==> config.mk <==
export PLATFORM = ihp-sg13g2
export DESIGN_NAME = jk_blink_ctrl
export DESIGN_NICKNAME = d
export VERILOG_FILES = /design/src/rtl/jk_blink_ctrl.sv
export SDC_FILE = /design/constraint.sdc
export NUM_CORES = 1
export LEC_CHECK = 0
export ABC_CLOCK_PERIOD_IN_PS = 5300
export CAP_MARGIN = 20
export CORE_ASPECT_RATIO = 0.8
export CORE_MARGIN = 35
export CORE_UTILIZATION = 44
export DETAILED_ROUTE_END_ITERATION = 16
export DONT_BUFFER_PORTS = 1
export GPL_TIMING_DRIVEN = 0
export SETUP_SLACK_MARGIN = 0.1
export SLEW_MARGIN = 20
export SYNTH_ARGS = -nofsm -noshare
export SYNTH_HDL_FRONTEND = slang
export SYNTH_SLANG_ARGS = --single-unit
==> constraint.sdc <==
create_clock -name clk -period 5.3 [get_ports clk]
set_clock_uncertainty 0.15 [all_clocks]
set_input_delay 1.06 -clock clk [delete_from_list [all_inputs] [get_ports clk]]
set_output_delay 1.06 -clock clk [all_outputs]
set_load 0.005 [all_outputs]
==> src/rtl/jk_blink_ctrl.sv <==
// Blink sequencer for a j/k set/clear cell: SET/ON/CLR/OFF periods with q feedback and timeout.
// Optional abort path enabled by defining JK_BLINK_ABORT_EN.
module jk_blink_ctrl #(
    parameter int CW = 8,
    parameter int NW = 4,
    parameter int TO = 4
) (
    input  logic          clk,
    input  logic          rst,
    input  logic          start,
    input  logic [CW-1:0] on_len,
    input  logic [CW-1:0] off_len,
    input  logic [NW-1:0] n_cycles,
    input  logic          q_fb,
`ifdef JK_BLINK_ABORT_EN
    input  logic          abort,
    output logic          aborted,
`endif
    output logic          j,
    output logic          k,
    output logic          busy,
    output logic          done,
    output logic          err
);

    localparam int AW = (TO > 2) ? $clog2(TO) : 2;
    localparam logic [AW-1:0] ACK_LAST = AW'(TO - 1);

    typedef enum logic [2:0] {
        S_IDLE,
        S_SET,
        S_ON,
        S_CLR,
        S_OFF,
        S_DONE,
        S_ERR
    } state_t;

    state_t        state, state_nxt;
    logic [AW-1:0] ack_cnt, ack_nxt;
    logic [CW-1:0] phase_cnt, phase_nxt;
    logic [NW-1:0] rem_cnt, rem_nxt;
    logic [CW-1:0] on_reg, on_nxt;
    logic [CW-1:0] off_reg, off_nxt;
    logic          abort_flag, flag_nxt;
    logic          aborted_nxt;
    logic          aborted_reg;
    logic          abort_req;
    logic [CW-1:0] on_last;
    logic [CW-1:0] off_last;

`ifdef JK_BLINK_ABORT_EN
    assign abort_req = abort;
    assign aborted   = aborted_reg;
`else
    assign abort_req = 1'b0;
`endif

    // A zero phase length behaves as one cycle.
    assign on_last  = (on_reg == '0)  ? '0 : on_reg - CW'(1);
    assign off_last = (off_reg == '0) ? '0 : off_reg - CW'(1);

    always_ff @(posedge clk or negedge rst) begin
        if (!rst) begin
            state       <= S_IDLE;
            ack_cnt     <= '0;
            phase_cnt   <= '0;
            rem_cnt     <= '0;
            on_reg      <= '0;
            off_reg     <= '0;
            abort_flag  <= 1'b0;
            j           <= 1'b0;
            k           <= 1'b0;
            busy        <= 1'b0;
            done        <= 1'b0;
            err         <= 1'b0;
            aborted_reg <= 1'b0;
        end else begin
            state       <= state_nxt;
            ack_cnt     <= ack_nxt;
            phase_cnt   <= phase_nxt;
            rem_cnt     <= rem_nxt;
            on_reg      <= on_nxt;
            off_reg     <= off_nxt;
            abort_flag  <= flag_nxt;
            j           <= (state_nxt == S_SET);
            k           <= (state_nxt == S_CLR);
            busy        <= (state_nxt == S_SET) || (state_nxt == S_ON) ||
                           (state_nxt == S_CLR) || (state_nxt == S_OFF);
            done        <= (state_nxt == S_DONE);
            err         <= (state_nxt == S_ERR);
            aborted_reg <= aborted_nxt;
        end
    end

    always_comb begin
        state_nxt   = state;
        ack_nxt     = ack_cnt;
        phase_nxt   = phase_cnt;
        rem_nxt     = rem_cnt;
        on_nxt      = on_reg;
        off_nxt     = off_reg;
        flag_nxt    = abort_flag;
        aborted_nxt = 1'b0;

        case (state)
            S_IDLE, S_ERR: begin
                if (start) begin
                    on_nxt    = on_len;
                    off_nxt   = off_len;
                    rem_nxt   = n_cycles;
                    ack_nxt   = '0;
                    phase_nxt = '0;
                    flag_nxt  = 1'b0;
                    state_nxt = (n_cycles == '0) ? S_DONE : S_SET;
                end
            end

            S_SET: begin
                if (abort_req) begin
                    flag_nxt  = 1'b1;
                    ack_nxt   = '0;
                    state_nxt = S_CLR;
                end else if (q_fb) begin
                    ack_nxt   = '0;
                    phase_nxt = '0;
                    state_nxt = S_ON;
                end else if (ack_cnt == ACK_LAST) begin
                    ack_nxt   = '0;
                    state_nxt = S_ERR;
                end else begin
                    ack_nxt = ack_cnt + AW'(1);
                end
            end

            S_ON: begin
                if (abort_req) begin
                    flag_nxt  = 1'b1;
                    ack_nxt   = '0;
                    phase_nxt = '0;
                    state_nxt = S_CLR;
                end else if (phase_cnt == on_last) begin
                    ack_nxt   = '0;
                    phase_nxt = '0;
                    state_nxt = S_CLR;
                end else begin
                    phase_nxt = phase_cnt + CW'(1);
                end
            end

            // An abort arriving here only arms the flag; the exit waits for the next edge.
            S_CLR: begin
                flag_nxt = abort_flag | abort_req;
                if (!q_fb && !abort_req) begin
                    ack_nxt = '0;
                    if (abort_flag) begin
                        flag_nxt    = 1'b0;
                        aborted_nxt = 1'b1;
                        state_nxt   = S_IDLE;
                    end else begin
                        phase_nxt = '0;
                        state_nxt = S_OFF;
                    end
                end else if (ack_cnt == ACK_LAST) begin
                    ack_nxt   = '0;
                    flag_nxt  = 1'b0;
                    state_nxt = S_ERR;
                end else begin
                    ack_nxt = ack_cnt + AW'(1);
                end
            end

            S_OFF: begin
                if (abort_req) begin
                    flag_nxt  = 1'b1;
                    ack_nxt   = '0;
                    phase_nxt = '0;
                    state_nxt = S_CLR;
                end else if (phase_cnt == off_last) begin
                    phase_nxt = '0;
                    rem_nxt   = rem_cnt - NW'(1);
                    state_nxt = (rem_cnt == NW'(1)) ? S_DONE : S_SET;
                end else begin
                    phase_nxt = phase_cnt + CW'(1);
                end
            end

            S_DONE: begin
                state_nxt = S_IDLE;
            end

            default: begin
                state_nxt = S_IDLE;
            end
        endcase
    end

`ifndef JK_BLINK_ABORT_EN
    logic unused_ok;
    assign unused_ok = aborted_reg;
`endif

endmodule
==> ihp-sg13g2_excerpts/config.mk <==
# From ihp-sg13g2/config.mk (excerpt)
# A value set with ?= is a default, which the design's own settings replace.
export DONT_USE_CELLS += \
sg13g2_lgcp_1 \
sg13g2_sighold \
sg13g2_slgcp_1 \
sg13g2_dfrbp_2
export IO_PLACER_V ?= Metal2
export IO_PLACER_H ?= Metal3
export CORE_MARGIN ?= 17.5
export PLACE_DENSITY ?= 0.65
export MIN_ROUTING_LAYER    ?= Metal2
export MAX_ROUTING_LAYER    ?= Metal5
==> ihp-sg13g2_excerpts/tech.lef <==
# From ihp-sg13g2/lef/sg13g2_tech.lef (excerpt)
LAYER Metal2
  TYPE ROUTING ;
  DIRECTION VERTICAL ;
  PITCH 0.48 ;
  WIDTH 0.20 ;
END Metal2
LAYER Metal3
  TYPE ROUTING ;
  DIRECTION HORIZONTAL ;
  PITCH 0.42 ;
  WIDTH 0.20 ;
END Metal3
LAYER Metal4
  TYPE ROUTING ;
  DIRECTION VERTICAL ;
  PITCH 0.48 ;
  WIDTH 0.20 ;
END Metal4
LAYER Metal5
  TYPE ROUTING ;
  DIRECTION HORIZONTAL ;
  PITCH 0.42 ;
  WIDTH 0.20 ;
END Metal5
# From ihp-sg13g2/lef/sg13g2_stdcell.lef (excerpt)
SITE CoreSite
  CLASS CORE ;
  SIZE 0.48 BY 3.78 ;
END CoreSite
==> ihp-sg13g2_excerpts/setRC.tcl <==
# From ihp-sg13g2/setRC.tcl (excerpt)
# kohm/um and pF/um, for estimates until the routed wires are extracted.
set_layer_rc -layer Metal2 -resistance 2.53519E-03 -capacitance 1.69121E-04
set_layer_rc -layer Metal3 -resistance 1.54329E-03 -capacitance 1.82832E-04
set_layer_rc -layer Metal4 -resistance 6.31424E-04 -capacitance 1.66454E-04
set_layer_rc -layer Metal5 -resistance 6.84051E-04 -capacitance 8.57431E-05
set_wire_rc -signal -resistance 2.07259E-03 -capacitance 1.73072E-04
set_wire_rc -clock -resistance 2.48603E-03 -capacitance 1.44812E-04
==> ihp-sg13g2_excerpts/cells.lib <==
/* Excerpt of the cell library that the flow read, with its values unchanged. Cells: for some kinds
   of gate, the type with the most instances after synthesis (run 1). It also covers part of the
   worst setup path after layout (run 1). Delay tables are given for some arcs of that path. Other
   cells, attributes and tables are omitted. */
/* ihp-sg13g2/lib/sg13g2_stdcell_typ_1p20V_25C.lib */
library (sg13g2_stdcell_typ_1p20V_25C) {
  delay_model : table_lookup;
  capacitive_load_unit (1,pf);
  leakage_power_unit : "1pW";
  time_unit : "1ns";
  voltage_unit : "1V";
  nom_temperature : 25;
  nom_voltage : 1.2;
  operating_conditions (sg13g2_stdcell_typ_1p20V_25C) {
    process : 1;
    temperature : 25;
    voltage : 1.2;
  }
  lu_table_template (TIMING_DELAY_7x7ds1) {
    variable_1 : input_net_transition;
    variable_2 : total_output_net_capacitance;
  }
  cell (sg13g2_buf_8) {
    area : 23.5872;
    pin (X) {
      direction : "output";
      function : "A";
      timing () {
        related_pin : "A";
        timing_sense : positive_unate;
        timing_type : combinational;
        cell_fall (TIMING_DELAY_7x7ds1) {
          index_1 ("0.0186, 0.0966, 0.174, 0.3294, 0.6408, 1.263, 2.5074");
          index_2 ("0.001, 0.1872, 0.312, 0.5184, 0.864, 1.44, 2.4");
          values ( \
            "0.0630408, 0.128584, 0.164302, 0.222447, 0.319423, 0.480942, 0.749679", \
            "0.100198, 0.166951, 0.202729, 0.260967, 0.357986, 0.519298, 0.787991", \
            "0.124937, 0.193854, 0.229647, 0.287936, 0.384826, 0.546217, 0.814808", \
            "0.160674, 0.234479, 0.270332, 0.328381, 0.425315, 0.58644, 0.855168", \
            "0.209615, 0.292884, 0.329405, 0.386781, 0.483137, 0.643491, 0.912004", \
            "0.270826, 0.368124, 0.405768, 0.465241, 0.5607, 0.720198, 0.98756", \
            "0.347584, 0.465706, 0.509064, 0.569767, 0.666411, 0.82741, 1.09411" \
          );
        }
      }
    }
    pin (A) {
      direction : "input";
      capacitance : 0.00856578;
    }
  }
  cell (sg13g2_dfrbpq_1) {
    area : 48.9888;
    cell_leakage_power : 510.516;
    pin (Q) {
      direction : "output";
      function : "IQ";
      timing () {
        related_pin : "CLK";
        timing_sense : non_unate;
        timing_type : rising_edge;
        cell_fall (TIMING_DELAY_7x7ds1) {
          index_1 ("0.0186, 0.0966, 0.174, 0.3294, 0.6408, 1.263, 2.5074");
          index_2 ("0.001, 0.0234, 0.039, 0.0648, 0.108, 0.18, 0.3");
          values ( \
            "0.154285, 0.209118, 0.243731, 0.300859, 0.396453, 0.555453, 0.820278", \
            "0.191894, 0.246853, 0.281603, 0.338701, 0.434144, 0.593605, 0.857955", \
            "0.217177, 0.272107, 0.306819, 0.363899, 0.459339, 0.618299, 0.883161", \
            "0.253708, 0.308658, 0.343414, 0.400468, 0.495945, 0.654813, 0.919667", \
            "0.304544, 0.359502, 0.394272, 0.451322, 0.546755, 0.705678, 0.97054", \
            "0.373717, 0.428682, 0.463415, 0.520528, 0.615938, 0.774976, 1.03977", \
            "0.460282, 0.51517, 0.549932, 0.607023, 0.702482, 0.861511, 1.12629" \
          );
        }
      }
    }
    pin (CLK) {
      direction : "input";
      capacitance : 0.00276968;
    }
    pin (D) {
      direction : "input";
      capacitance : 0.00141962;
    }
    pin (RESET_B) {
      direction : "input";
      capacitance : 0.00508666;
    }
    ff (IQ,IQN) {
      clear : "RESET_B'";
      clocked_on : "CLK";
      next_state : "D";
    }
  }
  cell (sg13g2_nand2_1) {
    area : 7.2576;
    cell_leakage_power : 81.2456;
    pin (Y) {
      direction : "output";
      function : "!(A*B)";
    }
    pin (A) {
      direction : "input";
      capacitance : 0.00288593;
    }
    pin (B) {
      direction : "input";
      capacitance : 0.00297812;
    }
  }
  cell (sg13g2_nor2_1) {
    area : 7.2576;
    cell_leakage_power : 82.9235;
    pin (Y) {
      direction : "output";
      function : "!(A+B)";
    }
    pin (A) {
      direction : "input";
      capacitance : 0.00304068;
    }
    pin (B) {
      direction : "input";
      capacitance : 0.00291906;
    }
  }
  cell (sg13g2_o21ai_1) {
    area : 9.072;
    cell_leakage_power : 126.64;
    pin (Y) {
      direction : "output";
      function : "!((A1+A2)*B1)";
    }
    pin (A1) {
      direction : "input";
      capacitance : 0.00337155;
    }
    pin (A2) {
      direction : "input";
      capacitance : 0.0033406;
    }
    pin (B1) {
      direction : "input";
      capacitance : 0.00320963;
    }
  }
  cell (sg13g2_or3_1) {
    area : 12.7008;
    pin (X) {
      direction : "output";
      function : "(A+B+C)";
      timing () {
        related_pin : "A";
        timing_sense : positive_unate;
        timing_type : combinational;
        cell_fall (TIMING_DELAY_7x7ds1) {
          index_1 ("0.0186, 0.0966, 0.174, 0.3294, 0.6408, 1.263, 2.5074");
          index_2 ("0.001, 0.0234, 0.039, 0.0648, 0.108, 0.18, 0.3");
          values ( \
            "0.132965, 0.207909, 0.245782, 0.305111, 0.401713, 0.561634, 0.828192", \
            "0.159973, 0.235072, 0.273302, 0.332383, 0.429097, 0.589222, 0.855583", \
            "0.178827, 0.255109, 0.293378, 0.352727, 0.449475, 0.60967, 0.876495", \
            "0.206622, 0.286128, 0.324857, 0.384753, 0.481679, 0.642128, 0.908467", \
            "0.24427, 0.330144, 0.37013, 0.430836, 0.528326, 0.689079, 0.955634", \
            "0.289258, 0.387902, 0.430569, 0.492616, 0.591322, 0.751431, 1.01868", \
            "0.342983, 0.462711, 0.511699, 0.57969, 0.682165, 0.843963, 1.11106" \
          );
        }
      }
    }
    pin (A) {
      direction : "input";
      capacitance : 0.00259423;
    }
    pin (B) {
      direction : "input";
      capacitance : 0.00252763;
    }
    pin (C) {
      direction : "input";
      capacitance : 0.00240308;
    }
  }
}
Cells and area after synthesis (run 1), for the excerpt's cell types --
Cells by type:
- dfrbpq_1 | count 38, total area 1861.6 um^2
- o21ai_1 | count 25, total area 226.8 um^2
- nand2_1 | count 25, total area 181.4 um^2
- nor2_1 | count 23, total area 166.9 um^2
- or3_1 | count 4, total area 50.8 um^2
- buf_8 | count 2, total area 47.2 um^2
- types not in the excerpt (25) | count 204, total area 2282.2 um^2
- all cells | count 321, total area 4816.9 um^2

Worst setup path after layout (run 1), arc by arc --
Loads are pin plus wire capacitance. Wire resistance can move a delay away from a plain table lookup.
Launch: kind flip-flop to flip-flop, launch clock arrival 0.2228 ns
Arc by arc:
- dfrbpq_1 | timing arc CLK->Q, edges rise->fall, input wire delay 0.0000 ns, input transition 0.0368 ns, output load 0.0130 pF, cell delay 0.1922 ns, output arrival 0.4150 ns
- buf_8 | timing arc A->X, edges fall->fall, input wire delay 0.0002 ns, input transition 0.0480 ns, output load 0.0092 pF, cell delay 0.0800 ns, output arrival 0.4952 ns
- buf_1 | timing arc A->X, edges fall->fall, input wire delay 0.0001 ns, input transition 0.0202 ns, output load 0.0401 pF, cell delay 0.1454 ns, output arrival 0.6406 ns
- or4_1 | timing arc A->X, edges fall->fall, input wire delay 0.0002 ns, input transition 0.1289 ns, output load 0.0042 pF, cell delay 0.2326 ns, output arrival 0.8735 ns
- buf_4 | timing arc A->X, edges fall->fall, input wire delay 0.0000 ns, input transition 0.0453 ns, output load 0.0350 pF, cell delay 0.0987 ns, output arrival 0.9722 ns
- nor4_1 | timing arc D->Y, edges fall->rise, input wire delay 0.0006 ns, input transition 0.0408 ns, output load 0.0067 pF, cell delay 0.1469 ns, output arrival 1.1197 ns
- mux2_1 | timing arc S->X, edges rise->fall, input wire delay 0.0001 ns, input transition 0.1731 ns, output load 0.0035 pF, cell delay 0.2005 ns, output arrival 1.3202 ns
- or4_1 | timing arc C->X, edges fall->fall, input wire delay 0.0000 ns, input transition 0.0369 ns, output load 0.0343 pF, cell delay 0.2876 ns, output arrival 1.6079 ns
- or3_1 | timing arc A->X, edges fall->fall, input wire delay 0.0008 ns, input transition 0.1360 ns, output load 0.0166 pF, cell delay 0.2221 ns, output arrival 1.8308 ns
- a221oi_1 | timing arc A1->Y, edges fall->rise, input wire delay 0.0000 ns, input transition 0.0765 ns, output load 0.0048 pF, cell delay 0.1619 ns, output arrival 1.9927 ns
- buf_4 | timing arc A->X, edges rise->rise, input wire delay 0.0000 ns, input transition 0.1464 ns, output load 0.0608 pF, cell delay 0.1814 ns, output arrival 2.1741 ns
- nor2_2 | timing arc A->Y, edges rise->fall, input wire delay 0.0014 ns, input transition 0.0782 ns, output load 0.0031 pF, cell delay 0.0467 ns, output arrival 2.2222 ns
At the end point: data arrival time 2.2222 ns, data required time 5.2674 ns, slack 3.0452 ns

==> results of run 1 <==
## routing by layer
metal	track usage [%]	wire [microns]	up-vias
Metal1	-	-	1225
Metal2	10.14	4886	1030
Metal3	7.716	4765	38
Metal4	0	117	2
Metal5	0	7	-
## Yosys cell counts (11+ instances only)
cell type	instances	area, sq um
dfrbpq_1	38	1862
nand2_1	25	181.4
o21ai_1	25	226.8
nor2_1	23	166.9
nand3_1	18	163.3
a21oi_1	16	145.2
buf_1	16	116.1
mux2_1	15	272.2
nor3_1	15	136.1
inv_1	14	76.20
nand2b_1	14	127.0
nor4_1	12	130.6
xnor2_1	11	159.7
## how the worst max path moves through the flow
stage / to / slack (ns) / cells past startpoint
after floorplan: phase_cnt[7] / 3.08 / 7
after global placement: phase_cnt[7] / 2.96 / 7
after CTS: phase_cnt[5] / 3.04 / 11
final: phase_cnt[7] / 3.05 / 11
after detailed placement: off_reg[3] / 2.89 / 5
after global routing: phase_cnt[7] / 2.93 / 11
## area by class of cell
cell class / count / area, sq um
Clock inverter: 2 / 10.89
Multi-Input combinational cell: 249 / 2687
Clock buffer: 9 / 130.6
Timing Repair Buffer: 17 / 123.4
Sequential cell: 38 / 1862
Inverter: 14 / 76.20
Fill cell: 648 / 5499
Buffer: 20 / 192.3
## through the flow
| step | std cells | total power, uW | util (%) | instance area, sq um |
|---|---|---|---|---|
| 3_5_place_dp | 338 | 1135 | 46.69 | 4941 |
| 6_report | 349 | 1270 | 48.03 | 5082 |
| 5_1_grt | 349 | 1347 | 48.03 | 5082 |
| 3_3_place_gp | 321 | 1106 | 45.52 | 4817 |
| 4_1_cts | 349 | 1270 | 48.03 | 5082 |
| 2_1_floorplan | 321 | 1011 | - | 4817 |
## power by group
part / total, uW / switching, uW / internal (uW)
Clock: 133 / 68.9 / 63.4
Sequential: 615 / 71.4 / 544
Combinational: 522 / 287 / 236
## cell families after synthesis
group	Yosys count
compound gates	58
xor+xnor	21
buf+inv	34
flops	38
mux	16
simple gates	154
## placed cells by master, fill, tap and decap left out, drive strengths merged, types with 5 or more instances in the layout
| cell | count |
|---|---|
| a22oi | 8 |
| nor4 | 16 |
| a221oi | 5 |
| nand2 | 25 |
| nor2 | 31 |
| a21oi | 16 |
| o21ai | 25 |
| nand3 | 18 |
| mux2 | 15 |
| xnor2 | 11 |
| or4 | 8 |
| buf | 46 |
| nand4 | 6 |
| xor2 | 10 |
| nand2b | 14 |
| inv | 16 |
| nor3 | 15 |
| dfrbpq | 38 |
## critical path, delay by kind of cell (launching register included)
family | cells | cell delay [ns]
mux | 1 | 0.20
flops | 1 | 0.19
compound gates | 1 | 0.16
simple gates | 5 | 0.94
buf+inv | 4 | 0.51
==> results.json, run 1 <==
{
  "grt_max_degree": 39,
  "synthFlopType": "dfrbpq_1",
  "slowest_stage": "or4_1",
  "wl_per_cell_microns": 28.01,
  "drc": 0,
  "gr-usage-all-layers_pct": 4.409,
  "cts_buffers": 9,
  "ir_drop_mv": 2.104,
  "ant_nets": 0,
  "yosysWarnings": 1,
  "postLayoutSetupSlackWorst_ns": 3.045,
  "fmax_mhz": 443.5,
  "root_buffer": "buf_4",
  "hold_start": "rem_cnt[3]",
  "taps": 0,
  "grt_pass1_vias": 2348,
  "cp.arrival_ns": 2.22,
  "cts.path.max_buffers": 2,
  "synthSimpleGateAreaFrac_pct": 30.92,
  "clkSlewWorstSetupHoldPaths_ns": 0.04,
  "min_path_type": "register to register",
  "grt_pass1_wl_mm": 15.23,
  "powerDensity_nw_per_um2": 249.9,
  "post_cts_resized": 0,
  "dp_hpwl_mm": 7.453,
  "fin_hold_ws_ns": 0.1790,
  "syn_nets": 345,
  "antenna_found_initial": 0,
  "first_pass_iters": 4,
  "hold_viol": 0,
  "drive_gt1_share_pct": 7.163,
  "cts_setup_buffers": 0,
  "synth-xor-area-share_pct": 6.328,
  "synth_compound_area_share_pct": 12.08,
  "muxShareOfSynthArea_pct": 6.441,
  "routed_wl_mm": 9.777,
  "drtIter0Drc": 102,
  "required_ns": 5.27,
  "status": "finished, final reports clean",
  "fin_crit_ns": 2.255,
  "cap_viol_max_count": 0,
  "p_leak_uw": 0.3601,
  "cts_tree": "built",
  "cts_hold_buf": 0,
  "port-buffer-count": 0,
  "slew_headroom_pct": 85.21,
  "grt.overflow.total": 0,
  "finalSetupTns_ns": 0,
  "r2r_slack_ns": 3.05,
  "synth_comb_area_leader": "simple AND/OR/NAND/NOR gates",
  "cp-end-kind": "register",
  "die_y_microns": 163.6,
  "viasPerCell": 6.576,
  "pin_count": 29,
  "r2r_cells": 11,
  "path_cells": "buf_8 > buf_1 > or4_1 > buf_4 > nor4_1 > mux2_1 > or4_1 > or3_1 > a221oi_1 > buf_4 > nor2_2",
  "holdPathEnd": "rem_cnt[3]",
  "nets": 373,
  "netlist_instances": 321,
  "final_max_slew_viol_count": 0,
  "core_area_sq_um": 10580,
  "whs_path_depth": 2,
  "startpoint": "off_reg[0]",
  "vias": 2295,
  "clock-sinks": 38,
  "fp.dieArea_sq_um": 30590,
  "crit_path_max_fanout": 8,
  "clock_latency_ns": 0.23,
  "syn_to_final_growth_pct": 5.499,
  "netlist_area_sq_um": 4817,
  "place.gp.congestion": 0.4853,
  "setup_viol": 0,
  "yosysSeqAreaShare_pct": 38.65,
  "cp_slowest_stage_delay_ns": 0.29,
  "cp-start-kind": "register",
  "die_w_microns": 187.0,
  "synth_cell_types": 31,
  "rsz0062_at_grt": "false",
  "synth_seq_cells": 38,
  "timing.final.crit_share_pct": 42.54,
  "crit_type": "register to register",
  "htreeDepth": 3,
  "r2r_start": "off_reg[0]",
  "worstReg2RegEnd": "phase_cnt[7]",
  "rows": 24,
  "insertedDiodeCount": 0,
  "place_ws_ns": 2.891,
  "tightest_slew_ns": 0.3709,
  "synth.avg_cell_area_sq_um": 15.01,
  "start_util_pct": 45.52,
  "fanout_violations": 0
}
(Power assumes the default switching activity.)
==> run 2: changes to the inputs <==
--- a/config.mk
+++ b/config.mk
@@ -5,7 +5,7 @@
 export SDC_FILE = /design/constraint.sdc
 export NUM_CORES = 1
 export LEC_CHECK = 0
-export ABC_CLOCK_PERIOD_IN_PS = 5300
+export ABC_CLOCK_PERIOD_IN_PS = 2320
 export CAP_MARGIN = 20
 export CORE_ASPECT_RATIO = 0.8
 export CORE_MARGIN = 35
==> constraint.sdc (replaced) <==
create_clock -name clk -period 2.32 [get_ports clk]
set_clock_uncertainty 0.15 [all_clocks]
set_input_delay 0.464 -clock clk [delete_from_list [all_inputs] [get_ports clk]]
set_output_delay 0.464 -clock clk [all_outputs]
set_load 0.005 [all_outputs]
==> run 2 against run 1 <==
Effect of this change: register-to-register slack got worse by 2.8 ns; cell area increased by 1.1%; die area unchanged; utilization increased by 0.51 points; wire length about the same; sequential power increased by 130%; setup slack got worse by 2.8 ns; flip-flop and latch count unchanged; cell count increased by 1.1%; sequential share of layout area decreased by 0.39 points; via count increased by 1.1%; largest cell class unchanged; largest power group unchanged.
==> results.json, run 2 (synthesis gave the netlist of run 1 again) <==
{
  "use_metal3_pct": 7.716,
  "start_util_pct": 45.52,
  "grt.overflow.total": 0,
  "drc": 0,
  "powerDensity_nw_per_um2": 566.4,
  "place.gp.congestion": 0.4853,
  "root_buffer": "buf_4",
  "clock_latency_ns": 0.23,
  "rows": 24,
  "ir_drop_mv": 4.759,
  "cp.arrival_ns": 2.05,
  "finalSetupTns_ns": 0,
  "die_w_microns": 187.0,
  "fin_hold_ws_ns": 0.1771,
  "wl_per_cell_microns": 27.67,
  "crit_type": "register to register",
  "fp.dieArea_sq_um": 30590,
  "clkSlewWorstSetupHoldPaths_ns": 0.04,
  "setup_viol": 0,
  "fillers": 647,
  "htreeDepth": 3,
  "insertedDiodeCount": 0,
  "grt_pass1_vias": 2353,
  "min_path_type": "primary input to register",
  "crit_family": "simple AND/OR/NAND/NOR gates",
  "clock-sinks": 38,
  "crit_path_max_fanout": 8,
  "cap_viol_max_count": 0,
  "mostFrequentLayoutCell": "dfrbpq_1",
  "grtUsagemetal4_pct": 0,
  "first_pass_iters": 4,
  "cp-end-kind": "register",
  "taps": 0,
  "ant_nets": 0,
  "grt_pass1_wl_mm": 15.28,
  "antenna_found_initial": 0,
  "status": "finished, final reports clean",
  "slowest_stage": "or4_1",
  "drive_gt1_share_pct": 8.215,
  "drtIter0Drc": 120,
  "grt.busiest_layer": "Metal2",
  "cts.path.max_buffers": 2,
  "final_max_slew_viol_count": 0,
  "cp_num_buf_inv": 4,
  "cts_buffers": 9,
  "cts_tree": "built",
  "path_cells": "buf_8 > buf_2 > or4_1 > buf_4 > nor4_2 > mux2_1 > or4_1 > buf_1 > nor4_2 > mux2_1 > nand3_1",
  "routed_wl_mm": 9.768,
  "fmax_mhz": 476.8,
  "viasPerCell": 6.575,
  "fanout_violations": 0,
  "tightest_slew_ns": 0.3797,
  "grt_max_degree": 39,
  "power_uw": 2909,
  "cp_slowest_stage_delay_ns": 0.26,
  "final_cell_mix": "38 x dfrbpq_1, 35 x buf_1, 25 x nand2_1, 25 x o21ai_1, 23 x nor2_1",
  "p_leak_uw": 0.3570,
  "vias": 2321,
  "gr-usage-all-layers_pct": 4.422,
  "rsz0062_at_grt": "false",
  "dp_hpwl_mm": 7.453,
  "pin_count": 29,
  "nets": 377,
  "timing.final.crit_share_pct": 90.39,
  "port-buffer-count": 0,
  "fin_crit_ns": 2.097,
  "required_ns": 2.28,
  "cts_hold_buf": 0,
  "metal2_usage_pct": 10.20,
  "core_area_sq_um": 10580,
  "die_y_microns": 163.6,
  "slew_headroom_pct": 84.86,
  "cp-start-kind": "register",
  "syn_to_final_growth_pct": 6.629,
  "hold_viol": 0
}
[run 2: per-layer routing]
metal   vias to the layer above  wire length (microns)
Metal1                     1238                      -
Metal2                     1039                   4862
Metal3                       41                   4680
Metal4                        3                    184
Metal5                        -                     40
[run 2: path summary, 6_finish.rpt]
path	from	end	slack [ns]	cells after the start
setup / recovery	off_reg[0]	rem_cnt[2]	0.22	11
hold / removal	off_len[4]	off_reg[4]	0.18	2
setup reg to reg	off_reg[0]	rem_cnt[2]	0.22	11
hold reg to reg	rem_cnt[3]	rem_cnt[3]	0.18	2
max in group asynchronous	rst	off_reg[3]	1.79	0
min in group asynchronous	rst	off_reg[2]	0.19	0
[run 2: through the flow]
stage	utilization (%)	instances	worst slack [ns]	area [sq um]
final	48.54	353	0.2229	5137
after global placement	45.52	321	0.2463	4817
after detailed placement	46.69	338	0.08620	4941
after CTS	48.17	351	0.1010	5097
after global routing	48.54	353	0.1140	5137
after floorplan	-	321	0.4185	4817
[run 2: where the power goes]
group	switching, uW	internal, uW	total [uW]
registers	162	1240	1400
logic	656	548	1200
clock network	156	145	301
[run 2: final cells by class]
| cell class | count | area [sq um] | share of cell area, % |
|---|---|---|---|
| Clock inverter | 2 | 10.89 | 0.2119 |
| Buffer | 20 | 192.3 | 3.744 |
| Timing Repair Buffer | 21 | 156.0 | 3.038 |
| Multi-Input combinational cell | 249 | 2709 | 52.74 |
| Sequential cell | 38 | 1862 | 36.24 |
| Inverter | 14 | 76.20 | 1.484 |
| Clock buffer | 9 | 130.6 | 2.543 |
[run 2: timing repair]
action | 4_1_cts | 5_1_grt
setup buffers | 2 | 2
endpoints found under the setup margin | 8 | 11
pin swaps | 1 | 3
resized for setup | 0 | 4
==> run 3: changes to the inputs <==
--- a/config.mk
+++ b/config.mk
@@ -5,6 +5,7 @@
 export SDC_FILE = /design/constraint.sdc
 export NUM_CORES = 1
 export LEC_CHECK = 0
+export ABC_AREA = 1
 export ABC_CLOCK_PERIOD_IN_PS = 2320
 export CAP_MARGIN = 20
 export CORE_ASPECT_RATIO = 0.8
==> run 3 against run 2 <==
Effect of this change: clock power down 2%; non-clock buffer count down 33; sequential power about the same; worst hold slack worse by 0.011 ns; combinational power down 24%; via count down 24%; utilization down 0.79 points; fmax up 5.4%; die area down 9.1%; wire length down 29%; flip-flop and latch count unchanged; register-to-register slack better by 0.11 ns; largest cell class unchanged; largest power group unchanged.
==> results.json, run 3 <==
{
  "post_cts_resized": 0,
  "hold_viol": 0,
  "power_uw": 2578,
  "antenna_found_initial": 0,
  "final_cell_mix": "63 x nand2_1, 42 x inv_1, 38 x dfrbpq_1",
  "holdPathEnd": "phase_cnt[2]",
  "dp_hpwl_mm": 5.508,
  "syn_to_final_growth_pct": 4.161,
  "syn_nets": 320,
  "r2r_start": "on_reg[0]",
  "powerDensity_nw_per_um2": 603.9,
  "required_ns": 2.27,
  "grt.overflow.total": 0,
  "tightest_slew_ns": 0.4572,
  "die_w_microns": 177.9,
  "gr-usage-all-layers_pct": 3.489,
  "yosysMostFrequentCell": "nand2_1",
  "pin_count": 29,
  "synth_commonest_cells": "63 x nand2_1, 40 x inv_1, 38 x dfrbpq_1",
  "fin_area_sq_um": 4269,
  "p_comb_share_pct": 35.3,
  "netlist_area_sq_um": 4099,
  "grt_max_degree": 39,
  "min_path_type": "register to register",
  "nets": 335,
  "cts_buffers": 9,
  "internal_power_uw": 1781,
  "crit_path_max_fanout": 8,
  "status": "finished, final reports clean",
  "synth_cell_types": 24,
  "cts_tree": "built",
  "synthFlopType": "dfrbpq_1",
  "start_util_pct": 45.84,
  "synth_seq_cells": 38,
  "clock-sinks": 38,
  "netlist.area_leader.share_pct": 45.42,
  "cap_viol_max_count": 0,
  "finalSetupTns_ns": 0,
  "fp.dieArea_sq_um": 27810,
  "rsz0062_at_grt": "false",
  "grt_pass1_wl_mm": 10.82,
  "power.share.switching_pct": 30.92,
  "clock_latency_ns": 0.23,
  "ant_nets": 0,
  "cts_setup_buffers": 0,
  "ir_drop_mv": 7.629,
  "synth_compound_area_share_pct": 8.409,
  "core_area_sq_um": 8941,
  "postPlaceCellArea_sq_um": 4128,
  "fmax_mhz": 502.7,
  "htreeDepth": 3,
  "muxShareOfSynthArea_pct": 3.586,
  "clkSlewWorstSetupHoldPaths_ns": 0.05,
  "yosysTopAreaCell": "dfrbpq_1",
  "worstReg2RegEnd": "phase_cnt[2]",
  "final_max_slew_viol_count": 0,
  "synth_comb_area_leader": "simple AND/OR/NAND/NOR gates",
  "setup_viol": 0,
  "vias": 1773,
  "p_clk_share_pct": 11.5,
  "drc": 0,
  "rows": 22,
  "die_y_microns": 156.3,
  "fillers": 558,
  "hold_start": "phase_cnt[2]",
  "yosysWarnings": 1,
  "pwr-share-seq_pct": 53.3,
  "synth-xor-area-share_pct": 6.729,
  "wl_per_cell_microns": 22.28,
  "r2r_cells": 16,
  "fin_crit_ns": 1.989,
  "fin_util_pct": 47.75,
  "slew_headroom_pct": 81.77,
  "ys_top_cells_by_area": "dfrbpq_1 45%, nand2_1 11%, nor2_1 6.0%",
  "taps": 0,
  "power_switching_uw": 797.1,
  "r2r_slack_ns": 0.33,
  "synthSimpleGateAreaFrac_pct": 29.62,
  "yosysSeqAreaShare_pct": 45.42,
  "cts.path.max_buffers": 2,
  "fanout_violations": 0,
  "insertedDiodeCount": 0,
  "root_buffer": "buf_4",
  "cts_hold_buf": 0,
  "first_pass_iters": 4,
  "drtIter0Drc": 73,
  "mostFrequentLayoutCell": "nand2_1",
  "netlist_instances": 296,
  "drive_gt1_share_pct": 7.074,
  "cp-end-kind": "register",
  "grt_pass1_vias": 1864,
  "port-buffer-count": 0,
  "p_leak_uw": 0.3014,
  "viasPerCell": 5.701,
  "crit_type": "register to register",
  "synth.avg_cell_area_sq_um": 13.85,
  "routed_wl_mm": 6.930,
  "place.gp.congestion": 0.4822,
  "whs_path_depth": 2,
  "cp.arrival_ns": 1.94,
  "timing.final.crit_share_pct": 85.74,
  "cp-start-kind": "register"
}
## run 3: worst max-delay path by stage
stage          cells after the start  startpoint            to  slack [ns]
2_1_floorplan                     12        q_fb  phase_cnt[7]        0.58
3_3_place_gp                      13  off_reg[0]  phase_cnt[6]        0.35
3_5_place_dp                      13  off_reg[0]  phase_cnt[6]        0.32
4_1_cts                           16   on_reg[0]  phase_cnt[2]        0.32
5_1_grt                           16   on_reg[0]  phase_cnt[2]        0.11
6_report                          16   on_reg[0]  phase_cnt[2]        0.33
## run 3: final cells by class
| type | instances | area, sq um | share of cell area [%] |
|---|---|---|---|
| Buffer | 4 | 30.84 | 0.7225 |
| Clock buffer | 9 | 130.6 | 3.060 |
| Clock inverter | 2 | 10.89 | 0.2550 |
| Inverter | 41 | 225.0 | 5.270 |
| Multi-Input combinational cell | 213 | 1981 | 46.41 |
| Sequential cell | 38 | 1862 | 43.60 |
| Timing Repair Buffer | 4 | 29.03 | 0.6800 |
## run 3: through the flow
step | hold WS [ns] | cells | setup WS (ns)
6_report | 0.1663 | 311 | 0.3308
5_1_grt | 0.1516 | 311 | 0.1093
4_1_cts | 0.1670 | 311 | 0.3224
3_5_place_dp | 0.1599 | 300 | 0.3194
3_3_place_gp | 0.1537 | 296 | 0.3527
2_1_floorplan | 0.1305 | 296 | 0.5778
## run 3: worst max-delay path, cell delays in order, from the launching register on
cell and delay, ns:
dfrbpq_1 0.21, nor2_2 0.10, nand3_1 0.18, nor3_2 0.16, nand3_1 0.14, buf_2 0.12, buf_1 0.13, nand2_1 0.05
nand2_1 0.05, nand2_1 0.04, nand2_1 0.05, nor2_1 0.09, nand2_1 0.06, nand2_1 0.06, nand2_2 0.07, nor2_2 0.13
nor3_1 0.06
## run 3: metal layers
layer   global-route usage (%)  routed length (microns)  up-vias
Metal1                       -                        -     1007
Metal2                   8.075                     3651      745
Metal3                   6.079                     3205       21
Metal4                       0                       73        0
Metal5                       0                        0        -
## run 3: cell families (layout without fill, tap and decap cells)
logic type | count (synthesis) | after routing
AO/OA/AOI/OAI | 37 | 37
XOR/XNOR | 19 | 19
buffers and inverters | 45 | 60
flip-flops | 38 | 38
multiplexers | 8 | 8
AND/OR/NAND/NOR | 149 | 149
## run 3: power groups by stage
stage	combinational, uW	clock [uW]	sequential [uW]
after floorplan	758	0	1350
after global placement	881	0	1390
after detailed placement	914	0	1390
after CTS	913	304	1380
after global routing	1030	330	1400
final	910	295	1370
